## src/rtl/regfile16x8_sequencer.sv

```systemverilog
// Command sequencer for the 16-bit x 8-entry register file.
// Accepts one read/write command at a time. Holds rf_enable with stable select/data for
// HOLD_CYCLES cycles, then inserts one idle GAP cycle. Returns the response over a
// valid/ready handshake. Every output is a flop, so cmd_* and rsp_ready never reach an
// output combinationally.
module regfile16x8_sequencer #(
    parameter int unsigned HOLD_CYCLES = 3  // legal range 2..15
) (
    input  logic        aclk,
    input  logic        aresetn,
    input  logic        cmd_valid,
    output logic        cmd_ready,
    input  logic        cmd_write,
    input  logic [2:0]  cmd_select,
    input  logic [15:0] cmd_data,
    output logic        rsp_valid,
    input  logic        rsp_ready,
    output logic        rsp_write,
    output logic [15:0] rsp_data,
    output logic        rf_enable,
    output logic        rf_write,
    output logic [2:0]  rf_select,
    output logic [15:0] rf_data,
    input  logic [15:0] rf_rdata
);

    typedef enum logic [1:0] {StIdle, StDrive, StGap, StResp} state_e;

    localparam logic [3:0] HoldLoad = 4'(HOLD_CYCLES - 1);

    state_e     state_q;
    logic [3:0] hold_cnt_q;

    // Sequencer FSM. The rf_* registers double as the command registers: they are loaded
    // on accept and left untouched until the next accept, which keeps select/data stable
    // through DRIVE and GAP.
    always_ff @(posedge aclk or negedge aresetn) begin
        if (!aresetn) begin
            state_q    <= StIdle;
            hold_cnt_q <= 4'd0;
            cmd_ready  <= 1'b1;
            rsp_valid  <= 1'b0;
            rsp_write  <= 1'b0;
            rsp_data   <= 16'h0000;
            rf_enable  <= 1'b0;
            rf_write   <= 1'b0;
            rf_select  <= 3'd0;
            rf_data    <= 16'h0000;
        end else begin
            unique case (state_q)
                StIdle: begin
                    if (cmd_valid && cmd_ready) begin
                        cmd_ready  <= 1'b0;
                        rf_enable  <= 1'b1;
                        rf_write   <= cmd_write;
                        rf_select  <= cmd_select;
                        // Reads present zero on the write-data bus.
                        rf_data    <= cmd_write ? cmd_data : 16'h0000;
                        hold_cnt_q <= HoldLoad;
                        state_q    <= StDrive;
                    end
                end
                StDrive: begin
                    if (hold_cnt_q == 4'd0) begin
                        // Last enabled cycle: read data is settled at this edge.
                        rsp_write <= rf_write;
                        rsp_data  <= rf_write ? rf_data : rf_rdata;
                        rf_enable <= 1'b0;
                        rf_write  <= 1'b0;
                        state_q   <= StGap;
                    end else begin
                        hold_cnt_q <= hold_cnt_q - 4'd1;
                    end
                end
                StGap: begin
                    rsp_valid <= 1'b1;
                    state_q   <= StResp;
                end
                StResp: begin
                    if (rsp_valid && rsp_ready) begin
                        rsp_valid <= 1'b0;
                        cmd_ready <= 1'b1;
                        state_q   <= StIdle;
                    end
                end
                default: begin
                    state_q <= StIdle;
                end
            endcase
        end
    end

endmodule

```

## config.mk

```make
export PLATFORM = ihp-sg13g2
export DESIGN_NAME = regfile16x8_sequencer
export DESIGN_NICKNAME = d
export VERILOG_FILES = /design/src/rtl/regfile16x8_sequencer.sv
export SDC_FILE = /design/constraint.sdc
export NUM_CORES = 1
export LEC_CHECK = 0
export BUFFER_PORTS_ARGS = -buffer_cell sg13g2_buf_1
export CAP_MARGIN = 20
export CORE_MARGIN = 20
export CORE_UTILIZATION = 43
export CTS_BUF_LIST = sg13g2_buf_4
export CTS_CLUSTER_DIAMETER = 120
export DETAILED_ROUTE_END_ITERATION = 8
export PLACE_DENSITY = 0.71
export SYNTH_ARGS = -nofsm -noshare
export SYNTH_HDL_FRONTEND = slang
export SYNTH_SLANG_ARGS = --single-unit
export TNS_END_PERCENT = 50
```

## constraint.sdc

```tcl
create_clock -name aclk -period 1 [get_ports aclk]
set_input_delay 0.2 -clock aclk [delete_from_list [all_inputs] [get_ports aclk]]
set_output_delay 0.2 -clock aclk [all_outputs]
set_load 0.01 [all_outputs]
```

Word-level counts from Yosys, hierarchy flattened
Index checks and enable logic that the tools add are counted.

word-level totals
  register bits = 46
  input bits = 40
  output and inout port bits = 40
  word-level logic and storage cells = 51

cells by class
  add/subtract/negate cells = 1
  equal/unequal tests = 7
  muxes and demuxes = 19
  reduce and logical (&&, ||, !) cells = 14

operators with widths
  kind                   count
  $mux W16               2
  $reduce_and A3 Y1      4
  $mux W4                2
  $ne A2 B2 Y1 const B   4
  $pmux W1 S2            4
  $pmux W2 S4            1
  $pmux W4 S2            1
  $mux W1                6
  $mux W2                3
  $reduce_and A2 Y1      3
  $reduce_bool A2 Y1     3
  $eq A2 B2 Y1 const B   2
  $logic_not A4 Y1       1
  $sub A4 B1 Y4 const B  1
  $eq A2 B1 Y1 const B   1
  $logic_and A1 B1 Y1    2
  $logic_not A2 Y1       1

Depth between registers and ports, before layout
Gate-level depths: netlist of the first run.

  word-level depth = 3
  depth in mapped cells = 6
  depth with buffers taken out = 4

Worst setup path before layout of the first run
No wires, ideal clock.

  path type = reg-to-reg
  start = register hold_cnt_q[0]
  end = register rsp_write
  setup time = 0.122 ns
  arrival time = 0.764 ns
  data required time = 0.878 ns
  setup slack = 0.114 ns
  stages on the path, launching flop included = 5
  path buffers = 1
  clock period less this slack = 0.886 ns
  cells stage by stage = dfrbpq_1 or2_1 nor4_2 buf_4 mux2_1

on the way
  word-level cells in the longest chain between the ends = 2

ends and longest elaborated chain
  what                                RTL line  RTL
  start: declaration                  32        logic [3:0] hold_cnt_q;
  start signal: assignment            59        hold_cnt_q <= HoldLoad;
  start signal: assignment            72        hold_cnt_q <= hold_cnt_q - 4'd1;
  $logic_not A4 Y1                    64        if (hold_cnt_q == 4'd0) begin
  $reduce_and A2 Y1 (no source line)  --
  end signal: assignment              66        rsp_write <= rf_write;
  end: declaration                    18        output logic rsp_write,

Every way passes these cells.
A chain may end at the register's enable or synchronous reset.

Final worst setup path of the first run
  start = register state_q[1]
  end = register rsp_write

on the way
  word-level cells in the longest chain between the ends = 2

ends and longest elaborated chain
  what                                RTL line  RTL
  start: declaration                  31        state_e state_q;
  start signal: assignment            39        state_q <= StIdle;
  start signal: assignment            60        state_q <= StDrive;
  start signal: assignment            70        state_q <= StGap;
  $eq A2 B1 Y1                        50        unique case (state_q)
  $reduce_and A2 Y1 (no source line)  --

Every way passes these cells.

==> results of run 1 <==
[worst register-to-register path: stages (launching register included)]
cell and delay, ns:
sg13g2_dfrbpq_2 0.20, sg13g2_nand2b_2 0.12, sg13g2_nor4_2 0.18, sg13g2_buf_8 0.13
sg13g2_buf_1 0.07, sg13g2_mux2_1 0.15
[layer usage]
layer	up-vias	share of wire (%)	wire length, µm	global-route usage, %
Metal5	-	0	0	0
Metal2	773	59	4640	17.5
Metal3	28	39	3060	8.54
Metal4	0	2.1	168	0
Metal1	980	-	-	-
[how the worst max path moves through the flow]
stage,from,end
global placement,cmd_valid,rf_select[1]$_DFFE_PN0P_
global route,state_q[1]$_DFFE_PN0P_,rsp_data[0]$_DFFE_PN0P_
finish,state_q[1]$_DFFE_PN0P_,rsp_write$_DFFE_PN0P_
CTS,state_q[1]$_DFFE_PN0P_,rf_select[1]$_DFFE_PN0P_
detailed placement,hold_cnt_q[1]$_DFFE_PN0P_,rsp_data[4]$_DFFE_PN0P_
floorplan,hold_cnt_q[0]$_DFFE_PN0P_,rsp_write$_DFFE_PN0P_
[Yosys cell counts]
master,n,share of area (%)
sg13g2_dfrbpq_1,46,60
sg13g2_inv_1,7,1.0
sg13g2_buf_1,7,1.3
sg13g2_o21ai_1,19,4.6
sg13g2_nor2b_1,17,4.1
sg13g2_a221oi_1,1,0.39
sg13g2_nand2b_1,4,0.96
sg13g2_buf_8,2,1.3
sg13g2_a21o_1,3,1.0
sg13g2_buf_4,2,0.77
sg13g2_mux2_1,5,2.4
sg13g2_nand2_1,35,6.7
sg13g2_nor3_1,3,0.72
sg13g2_a22oi_1,2,0.58
sg13g2_a21oi_1,35,8.4
sg13g2_nand3_1,2,0.48
sg13g2_nor2_1,18,3.5
sg13g2_nand3b_1,1,0.34
sg13g2_or2_1,1,0.24
sg13g2_nor4_2,1,0.58
sg13g2_buf_2,3,0.72
[state kept, by name, indices dropped and copies added (netlist names)]
signal / count
cmd_ready: 1
rsp_write: 1
rsp_data: 16
rf_data: 16
state_q: 2
rf_select: 3
rf_write: 1
rsp_valid: 1
rf_enable: 1
hold_cnt_q: 4
[cells by family after synthesis]
family	count (synthesis)	share of synthesized area, %
mux	5	2.41
compound gates	60	15.0
buf+inv	21	5.11
simple gates	82	17.6
flops	46	59.9
[cell usage in the layout, fill, tap and decap left out]
master           Yosys  layout
sg13g2_buf_8         2       8
sg13g2_dfrbpq_2      0       1
sg13g2_buf_2         3       6
sg13g2_nand3_1       2       2
sg13g2_nor2_1       18      18
sg13g2_mux2_1        5       5
sg13g2_buf_1         7      98
sg13g2_inv_1         7       9
sg13g2_dfrbpq_1     46      45
sg13g2_nand2_1      35      35
sg13g2_nand2b_2      0       1
sg13g2_nor2b_1      17      17
sg13g2_a22oi_1       2       2
sg13g2_buf_4         2      14
sg13g2_o21ai_1      19      19
sg13g2_nand2b_1      4       3
sg13g2_nor3_1        3       3
sg13g2_a21oi_1      35      35
sg13g2_or2_1         1       1
sg13g2_a221oi_1      1       1
sg13g2_nor4_2        1       1
sg13g2_nand3b_1      1       1
sg13g2_a21o_1        3       3
[power breakdown]
group | internal (µW) | switching [µW] | total, µW
logic | 910 | 1080 | 1990
clock network | 336 | 380 | 716
registers | 3540 | 320 | 3860
total | 4790 | 1780 | 6560
[repair_timing]
item / 4_1_cts / 5_1_grt
setup buffers: 0 / 4
pin swaps: 0 / 2
setup endpoints to repair: 4 / 21
gates resized for setup: 1 / 8
[per-stage QoR]
step / utilization [%] / setup slack, ns / instance area, µm² / instances / hold WS (ns)
3_3_place_gp: 54.1 / 0.0315 / 4570 / 313 / 0.288
6_report: 56.7 / 0.0450 / 4790 / 328 / 0.139
4_1_cts: 55.8 / 0.0353 / 4710 / 324 / 0.133
3_5_place_dp: 54.1 / -0.00474 / 4570 / 313 / 0.290
5_1_grt: 56.7 / -0.00428 / 4790 / 328 / 0.125
2_1_floorplan: - / 0.114 / 3760 / 214 / 0.279
[area by class of cell]
type / count / share of cell area (%)
Clock buffer: 9 / 2.73
Clock inverter: 2 / 0.227
Inverter: 7 / 0.796
Multi-Input combinational cell: 147 / 27.7
Sequential cell: 46 / 47.1
Timing Repair Buffer: 117 / 21.5
==> reports/qor.txt, run 1 <==
Outcome = complete, no violations
Initial standard-cell utilization of the core = 44.6%
Critical Path AT = 1.07 ns
Post-synthesis instance area = 3760 µm²
Hold Crit Start = cmd_data[14]
Hold worst-path end = rf_data[14]$_DFFE_PN0P_
Via-to-Cell Ratio = 5.43
Max-Cap Viols = 0
Worst-path fanout max = 7
Row count = 24
Number of antenna violations at the first check in global routing = 0
I/O pin count = 80
Post-DP HPWL = 6500 µm
Count of routing violations after the opening detailed-route iteration = 92
Vias after detailed routing = 1781
Pin count of the biggest net entering global routing = 9
Area of the multi-input gates = 1320 µm²
Clock input transition at the sequential cells of the worst setup and hold paths = 0.04 ns
Port Buffers = 79
Via count of the first global-routing pass = 1853
Layout fillers = 476
Area growth, synth to finish = 27.1%
Global-route congestion overflow total = 0
Pins Over Slew Limit = 0
Total negative slack for setup checks = 0 ns
Diode insertion count for antenna repair = 0
Maximum frequency from static timing analysis = 1.05 GHz
Reg2Reg Setup Slack = 0.05 ns
Pwr Density = 1370 nW/µm²
Leakage Power = 0.254 µW
Cells after Synth = 214
Horizontal extent of the die = 134 µm
Crit start category = register
# nets final = 368
Unique masters post-synth = 21
Die ar. = 17800 µm²
Worst hold path type = input port to register
Launch point of the worst reg-to-reg path = state_q[1]$_DFFE_PN0P_
Max-slew headroom = 93.2%
Min Tclk post-route = 0.955 ns
Number of synthesized register bits = 46
TAP cells = 0
DRC Markers = 0
Gr usage total = 6.21%
Post-route clock skew = 0.00439 ns
Mean Syn Cell Area = 17.6 µm²
Worst hold path depth = 3
Final setup vio count = 0
Critical path start-end classification = register to register
Portion of the clock cycle consumed by the worst path in the final layout = 95.5%
Actual transition at the worst max-transition pin = 0.170 ns
Worst-Skew Late Latency = 0.23 ns
Crit end category = register
Area of the core region = 8450 µm²
Top delay family on crit path = simple AND/OR/NAND/NOR gates
Endpoint of the worst-slack reg-to-reg timing path = rsp_write$_DFFE_PN0P_
Clock buffer count from CTS = 9
Critical path, cell by cell = nand2b_2, nor4_2, buf_8, buf_1, mux2_1
Total routed wirelength = 7860 µm
Worst reg-to-reg path cell count = 5
First-pass GRT wire length = 12000 µm
Die height = 134 µm
Hold-fix buffers at CTS = 0
TritonCTS Sinks = 46
GPL Wtd Cong = 0.517
Ys Warns = 1
Level count of the clock H-tree = 3
Buffer type at the clock tree root = sg13g2_buf_4
WP buf/inv = 2
Maximum root-to-sink buffer count = 2
Number of nets in the synthesized netlist = 254
DRT Pass-1 Iters = 5
Max rail drop VDD = 0.00905 V
Total chip power = 6560 µW
Sequential cell area fraction in the yosys report = 59.9%
CP max stage cell = sg13g2_dfrbpq_2
Count of cell instances traversed by the critical path = 5
WP data required = 1.11 ns
Layout cell share with drive strength beyond 1 = 9.45%
Routed len/inst = 24.0 µm
Antenna viol nets, final = 0
Flip-flop and latch area = 2260 µm²
Final Hold Violating Endpoints = 0
Clock tree from TritonCTS = done
Highest cell delay on the worst timing path = 0.20 ns
Pins over their fanout limit = 0
(Power assumes the default switching activity.)
==> run 2: changes to the inputs <==
Settings changed: SETUP_SLACK_MARGIN from default to 0.05.
==> reports/qor.txt, run 2 (synthesis gave the netlist of run 1 again) <==
Outcome = finished with violations
Violations in the final reports = negative setup slack
Leading cell type in the layout, fill and taps excluded = sg13g2_buf_1
TAP cells = 0 (unchanged)
Gr usage total = 6.36% (+0.15 points)
Worst-path fanout max = 7 (unchanged)
Layout cell share with drive strength beyond 1 = 9.76% (+0.30 points)
Area growth, synth to finish = 27.0%
Die ar. = 17800 µm² (unchanged)
Actual transition at the worst max-transition pin = 0.195 ns (+0.0253 ns)
Total routed wirelength = 7940 µm (+1.0%)
Portion of the clock cycle consumed by the worst path in the final layout = 101% (+5.4 points)
Pwr Density = 1380 nW/µm² (+0.52%)
I/O pin count = 80 (unchanged)
Critical path start-end classification = register to register
Max-Cap Viols = 0 (unchanged)
Final non-filler cell area = 4780 µm² (-0.11%)
Via-to-Cell Ratio = 5.38 (-1.0%)
Worst slack after detailed placement = -0.00474 ns (unchanged)
Maximum frequency from static timing analysis = 0.992 GHz (-5.3%)
Worst hold path type = input port to register
Clock input transition at the sequential cells of the worst setup and hold paths = 0.04 ns (about the same)
Placed Area = 4570 µm² (unchanged)
Launch point of the worst reg-to-reg path = hold_cnt_q[1]$_DFFE_PN0P_
Vias after detailed routing = 1763 (-1.0%)
Buffer type at the clock tree root = sg13g2_buf_4
Row count = 24 (unchanged)
CP max stage cell = sg13g2_nor4_2
Unrepaired setup endpoints after global routing = yes
Leakage Power = 0.253 µW (-0.59%)
Crit end category = register
Post-DP HPWL = 6500 µm (unchanged)
Hold Crit Start = cmd_data[11]
Horizontal extent of the die = 134 µm (unchanged)
Critical Path AT = 1.12 ns (+0.05 ns)
Clock tree from TritonCTS = done
Port Buffers = 79 (unchanged)
Level count of the clock H-tree = 3 (unchanged)
Worst reg-to-reg path cell count = 5 (unchanged)
TritonCTS Sinks = 46 (unchanged)
Worst-Skew Late Latency = 0.23 ns (about the same)
Clock buffer count from CTS = 9 (unchanged)
Pins over their fanout limit = 0 (unchanged)
Max-slew headroom = 92.2% (-1.0 points)
Maximum root-to-sink buffer count = 2 (unchanged)
Post-route clock skew = 0.00337 ns (-0.00102 ns)
Antenna viol nets, final = 0 (unchanged)
Area of the core region = 8450 µm² (unchanged)
Pins Over Slew Limit = 0 (unchanged)
Count of routing violations after the opening detailed-route iteration = 82 (-11%)
Largest registers = rf_data: 16 flops, rsp_data: 16 flops, hold_cnt_q: 4 flops
Crit start category = register
Max rail drop VDD = 0.00978 V (+8.1%)
GPL Wtd Cong = 0.517 (unchanged)
Endpoint of the worst-slack reg-to-reg timing path = rsp_write$_DFFE_PN0P_
Worst hold path depth = 3 (unchanged)
Highest cell delay on the worst timing path = 0.20 ns (about the same)
Initial standard-cell utilization of the core = 44.6% (unchanged)
Final Hold Violating Endpoints = 0 (unchanged)
Via count of the first global-routing pass = 1877 (+1.3%)
Min Tclk post-route = 1.01 ns (+0.0536 ns)
Critical path, cell by cell = or2_1, nor4_2, buf_8, buf_1, mux2_1
Pin count of the biggest net entering global routing = 9 (unchanged)
DRT Pass-1 Iters = 5 (unchanged)
Total negative slack for setup checks = -0.00854 ns (-0.00854 ns)
Global-route congestion overflow total = 0 (unchanged)
Setup slack after layout = -0.00854 ns (-0.0536 ns)
First-pass GRT wire length = 12300 µm (+2.2%)
Fraction of the core area covered by cells at the end of the flow = 56.6% (-0.065 points)
Routed len/inst = 24.2 µm (+1.0%)
DRC Markers = 0 (unchanged)
Diode insertion count for antenna repair = 0 (unchanged)
Reg2Reg Setup Slack = -0.009 ns (-0.05 ns)
# nets final = 368 (unchanged)
Hold worst-path end = rf_data[11]$_DFFE_PN0P_
Die height = 134 µm (unchanged)
Most used cells in the layout excluding fill and tap cells = sg13g2_buf_1, sg13g2_dfrbpq_1, sg13g2_a21oi_1, sg13g2_nand2_1, sg13g2_o21ai_1
Final setup vio count = 1 (+1)
Number of antenna violations at the first check in global routing = 0 (unchanged)
WP data required = 1.11 ns (about the same)
Tightest hold margin = 0.137 ns (-0.00169 ns)
## run 2: cell types whose count changed in the layout (fill, tap and decap cells not counted)
| cell | change |
|---|---|
| sg13g2_buf_4 | +2 |
| sg13g2_buf_1 | -1 |
| sg13g2_buf_8 | -1 |
| sg13g2_dfrbpq_1 | -1 |
| sg13g2_dfrbpq_2 | +1 |
| sg13g2_nand2b_1 | +1 |
| sg13g2_nand2b_2 | -1 |
## run 2: stage by stage
| step | power [µW] | std cells |
|---|---|---|
| finish | 6590 | 328 |
| global route | 6990 | 328 |
| CTS | 6580 | 327 |
| detailed placement | 5820 | 313 |
| global placement | 5780 | 313 |
| floorplan | 4940 | 214 |
## run 2: worst max-delay path: cells and delay by family, from the launching register on
kind | cells | cell delay [ns]
mux | 1 | 0.15
simple gates | 2 | 0.34
flops | 1 | 0.18
buf+inv | 2 | 0.22
## run 2: report_power, final
group	internal (µW)	switching (µW)
clock	336	377
sequential	3550	319
combinational	923	1090
## run 2: routing by layer
layer   vias to the layer above  wire [µm]  part of all wire [%]  global-route usage (%)
Metal3                       14       3090                    39                    8.60
Metal5                        -          0                     0                       0
Metal4                        0         78                  0.98                       0
Metal2                      766       4770                    60                    18.1
Metal1                      983          -                     -                       -
## run 2: what timing repair did
item | in CTS | in global routing
endpoints found under the setup margin | 9 | 32
pin swaps | 1 | 3
setup buffers | 3 | 3
resized for setup | 5 | 5
hold buffers | 0 | 0
## run 2: area by class of cell
| cell class | instances | area, µm² |
|---|---|---|
| sequential | 46 | 2260 |
| clock inverter | 2 | 10.9 |
| fill | 487 | 3670 |
| inverter | 7 | 38.1 |
| multi-input combinational | 147 | 1320 |
| timing repair buffer | 117 | 1030 |
| clock buffer | 9 | 131 |
## run 2: how the worst max path moves through the flow
stage / cells after the start / endpoint / slack [ns] / startpoint
finish: 5 / rsp_write$_DFFE_PN0P_ / -0.009 / hold_cnt_q[1]$_DFFE_PN0P_
global route: 5 / rsp_write$_DFFE_PN0P_ / -0.06 / hold_cnt_q[1]$_DFFE_PN0P_
CTS: 6 / rsp_data[6]$_DFFE_PN0P_ / 0.04 / state_q[1]$_DFFE_PN0P_
detailed placement: 6 / rsp_data[4]$_DFFE_PN0P_ / -0.005 / hold_cnt_q[1]$_DFFE_PN0P_
global placement: 6 / rf_select[1]$_DFFE_PN0P_ / 0.03 / cmd_valid
floorplan: 4 / rsp_write$_DFFE_PN0P_ / 0.11 / hold_cnt_q[0]$_DFFE_PN0P_
==> run 3: changes to the inputs <==
Settings changed: PLACE_DENSITY 0.71 to 0.74.
Clock period 1 ns to 0.81 ns, I/O delays scaled along.
==> reports/qor.txt, run 3 (synthesis gave the netlist of run 1 again) <==
Antenna viol nets, final = 0 (unchanged)
Pin count of the biggest net entering global routing = 9 (unchanged)
Pins Over Slew Limit = 0 (unchanged)
Length of routed Metal4 wiring = 67 µm (-14%)
Unrepaired setup endpoints after global routing = yes
Clock input transition at the sequential cells of the worst setup and hold paths = 0.05 ns (about the same)
Level count of the clock H-tree = 3 (unchanged)
Final standard cell count with taps included and fillers excluded = 349 (+6.4%)
Count of routing violations after the opening detailed-route iteration = 103 (+26%)
Max-slew headroom = 94.2% (+2.0 points)
I/O pin count = 80 (unchanged)
Placed cells = 330 (+5.4%)
Total Metal3 wirelength after detailed routing = 3300 µm (+6.8%)
Largest registers = rf_data: 16 flops, rsp_data: 16 flops, hold_cnt_q: 4 flops
Violations in the final reports = negative setup slack
Worst-Skew Late Latency = 0.23 ns (about the same)
Tightest hold margin = 0.100 ns (-0.0365 ns)
Max-Cap Viols = 0 (unchanged)
Area growth, synth to finish = 43.8%
Port Buffers = 79 (unchanged)
Setup slack after layout = -0.167 ns (-0.158 ns)
Row count = 24 (unchanged)
DRC Markers = 0 (unchanged)
TritonCTS Sinks = 46 (unchanged)
Final setup vio count = 42 (+41)
Diode insertion count for antenna repair = 0 (unchanged)
GPL Wtd Cong = 0.550 (+6.3%)
Post-route clock skew = 0.00492 ns (+0.00156 ns)
Total negative slack for setup checks = -4.23 ns (-4.23 ns)
Reg2Reg Setup Slack = -0.17 ns (-0.16 ns)
Leakage Power = 0.234 µW (-7.3%)
Crit start category = register
Critical Path AT = 1.08 ns (-0.04 ns)
Final Hold Violating Endpoints = 0 (unchanged)
Maximum root-to-sink buffer count = 2 (unchanged)
Vias after detailed routing = 1912 (+8.5%)
First-pass GRT wire length = 13300 µm (+8.8%)
Number of antenna violations at the first check in global routing = 0 (unchanged)
Worst-path fanout max = 8 (+1)
Via-to-Cell Ratio = 5.48 (+1.9%)
Outcome = finished with violations
Routed Metal2 length = 5440 µm (+14%)
Maximum frequency from static timing analysis = 1.02 GHz (+3.3%)
Leading cell type in the layout, fill and taps excluded = sg13g2_buf_1
Gr usage total = 6.98% (+0.62 points)
Critical path start-end classification = register to register
Max rail drop VDD = 0.0182 V (+86%)
Pwr Density = 1720 nW/µm² (+24%)
Initial standard-cell utilization of the core = 44.6% (unchanged)
Post-DP HPWL = 6860 µm (+5.6%)
Worst hold path type = input port to register
Horizontal extent of the die = 134 µm (unchanged)
Die ar. = 17800 µm² (unchanged)
Layout cell share with drive strength beyond 1 = 24.6% (+15 points)
Total routed wirelength = 8820 µm (+11%)
Global-route congestion overflow total = 0 (unchanged)
Portion of the clock cycle consumed by the worst path in the final layout = 121% (+20 points)
Min Tclk post-route = 0.977 ns (-0.0320 ns)
TAP cells = 0 (unchanged)
Die height = 134 µm (unchanged)
Actual transition at the worst max-transition pin = 0.146 ns (-0.0496 ns)
Via count of the first global-routing pass = 1962 (+4.5%)
Area of the core region = 8450 µm² (unchanged)
DRT Pass-1 Iters = 4 (-1)
Buffer type at the clock tree root = sg13g2_buf_4
Most used cells in the layout excluding fill and tap cells = sg13g2_buf_1, sg13g2_dfrbpq_1, sg13g2_nand2_1
Routed len/inst = 25.3 µm (+4.3%)
Worst slack after detailed placement = -0.148 ns (-0.143 ns)
Crit end category = register
Clock buffer count from CTS = 9 (unchanged)
# nets final = 389 (+5.7%)
WP data required = 0.91 ns (-0.20 ns)
Hold-fix buffers at CTS = 0 (unchanged)
Clock tree from TritonCTS = done
Pins over their fanout limit = 0 (unchanged)
run 3: cell count changes in the layout (fill, tap and decap cells not counted), moves of 4 or more:
| cell | before | now |
|---|---|---|
| sg13g2_buf_16 | 0 | 4 |
| sg13g2_nor2_2 | 0 | 13 |
| sg13g2_buf_1 | 97 | 103 |
| sg13g2_buf_8 | 7 | 16 |
| sg13g2_a21oi_1 | 35 | 18 |
| sg13g2_a21oi_2 | 0 | 17 |
| sg13g2_nor2_1 | 18 | 5 |
run 3: layer usage:
metal   part of all wire, %  track usage [%]
Metal2                   62             20.3
Metal5                    0                0
Metal4                 0.76                0
Metal3                   37             9.12
run 3: final timing paths:
kind	from	to	depth (start not counted)
min	cmd_data[4]	rf_data[4]$_DFFE_PN0P_	3
min in group asynchronous	aresetn	state_q[1]$_DFFE_PN0P_	2
max reg2reg	state_q[1]$_DFFE_PN0P_	rsp_data[2]$_DFFE_PN0P_	7
max in group asynchronous	aresetn	rf_select[1]$_DFFE_PN0P_	3
max	state_q[1]$_DFFE_PN0P_	rsp_data[2]$_DFFE_PN0P_	7
min reg2reg	rf_data[1]$_DFFE_PN0P_	rf_data[1]$_DFFE_PN0P_	2
run 3: where the power goes:
| group | switching (µW) | internal [µW] |
|---|---|---|
| clock | 488 | 416 |
| sequential | 411 | 4390 |
| combinational | 1720 | 1870 |
| total | 2620 | 6670 |
run 3: area by class of cell:
type,instances,area (µm²)
fillers,415,3040
flip-flops and latches,46,2260
repair buffers,138,1480
multi-input cells,147,1470
clock buffers,9,131
inverters,7,56.2
clock inverters,2,10.9
run 3: through the flow:
step	util (%)	power (µW)	cell area (µm²)
6_report	64.1	9290	5410
5_1_grt	64.1	9790	5410
4_1_cts	62.8	9040	5300
3_5_place_dp	57.2	7550	4830
3_3_place_gp	57.2	7430	4830
2_1_floorplan	-	6260	3860
run 3: repair_timing:
item,in CTS,in global routing
setup buffers,11,0
gates resized for setup,40,22
hold endpoints to repair,0,0
pin swaps,4,7
endpoints found under the setup margin,46,49
run 3: worst max-delay path, cell delays in order (launching register included):
cell	delay [ns]
sg13g2_dfrbpq_2	0.19
sg13g2_nand2b_1	0.10
sg13g2_nor4_2	0.16
sg13g2_buf_2	0.12
sg13g2_buf_8	0.09
sg13g2_buf_16	0.08
sg13g2_nor2_2	0.04
sg13g2_a21oi_2	0.06
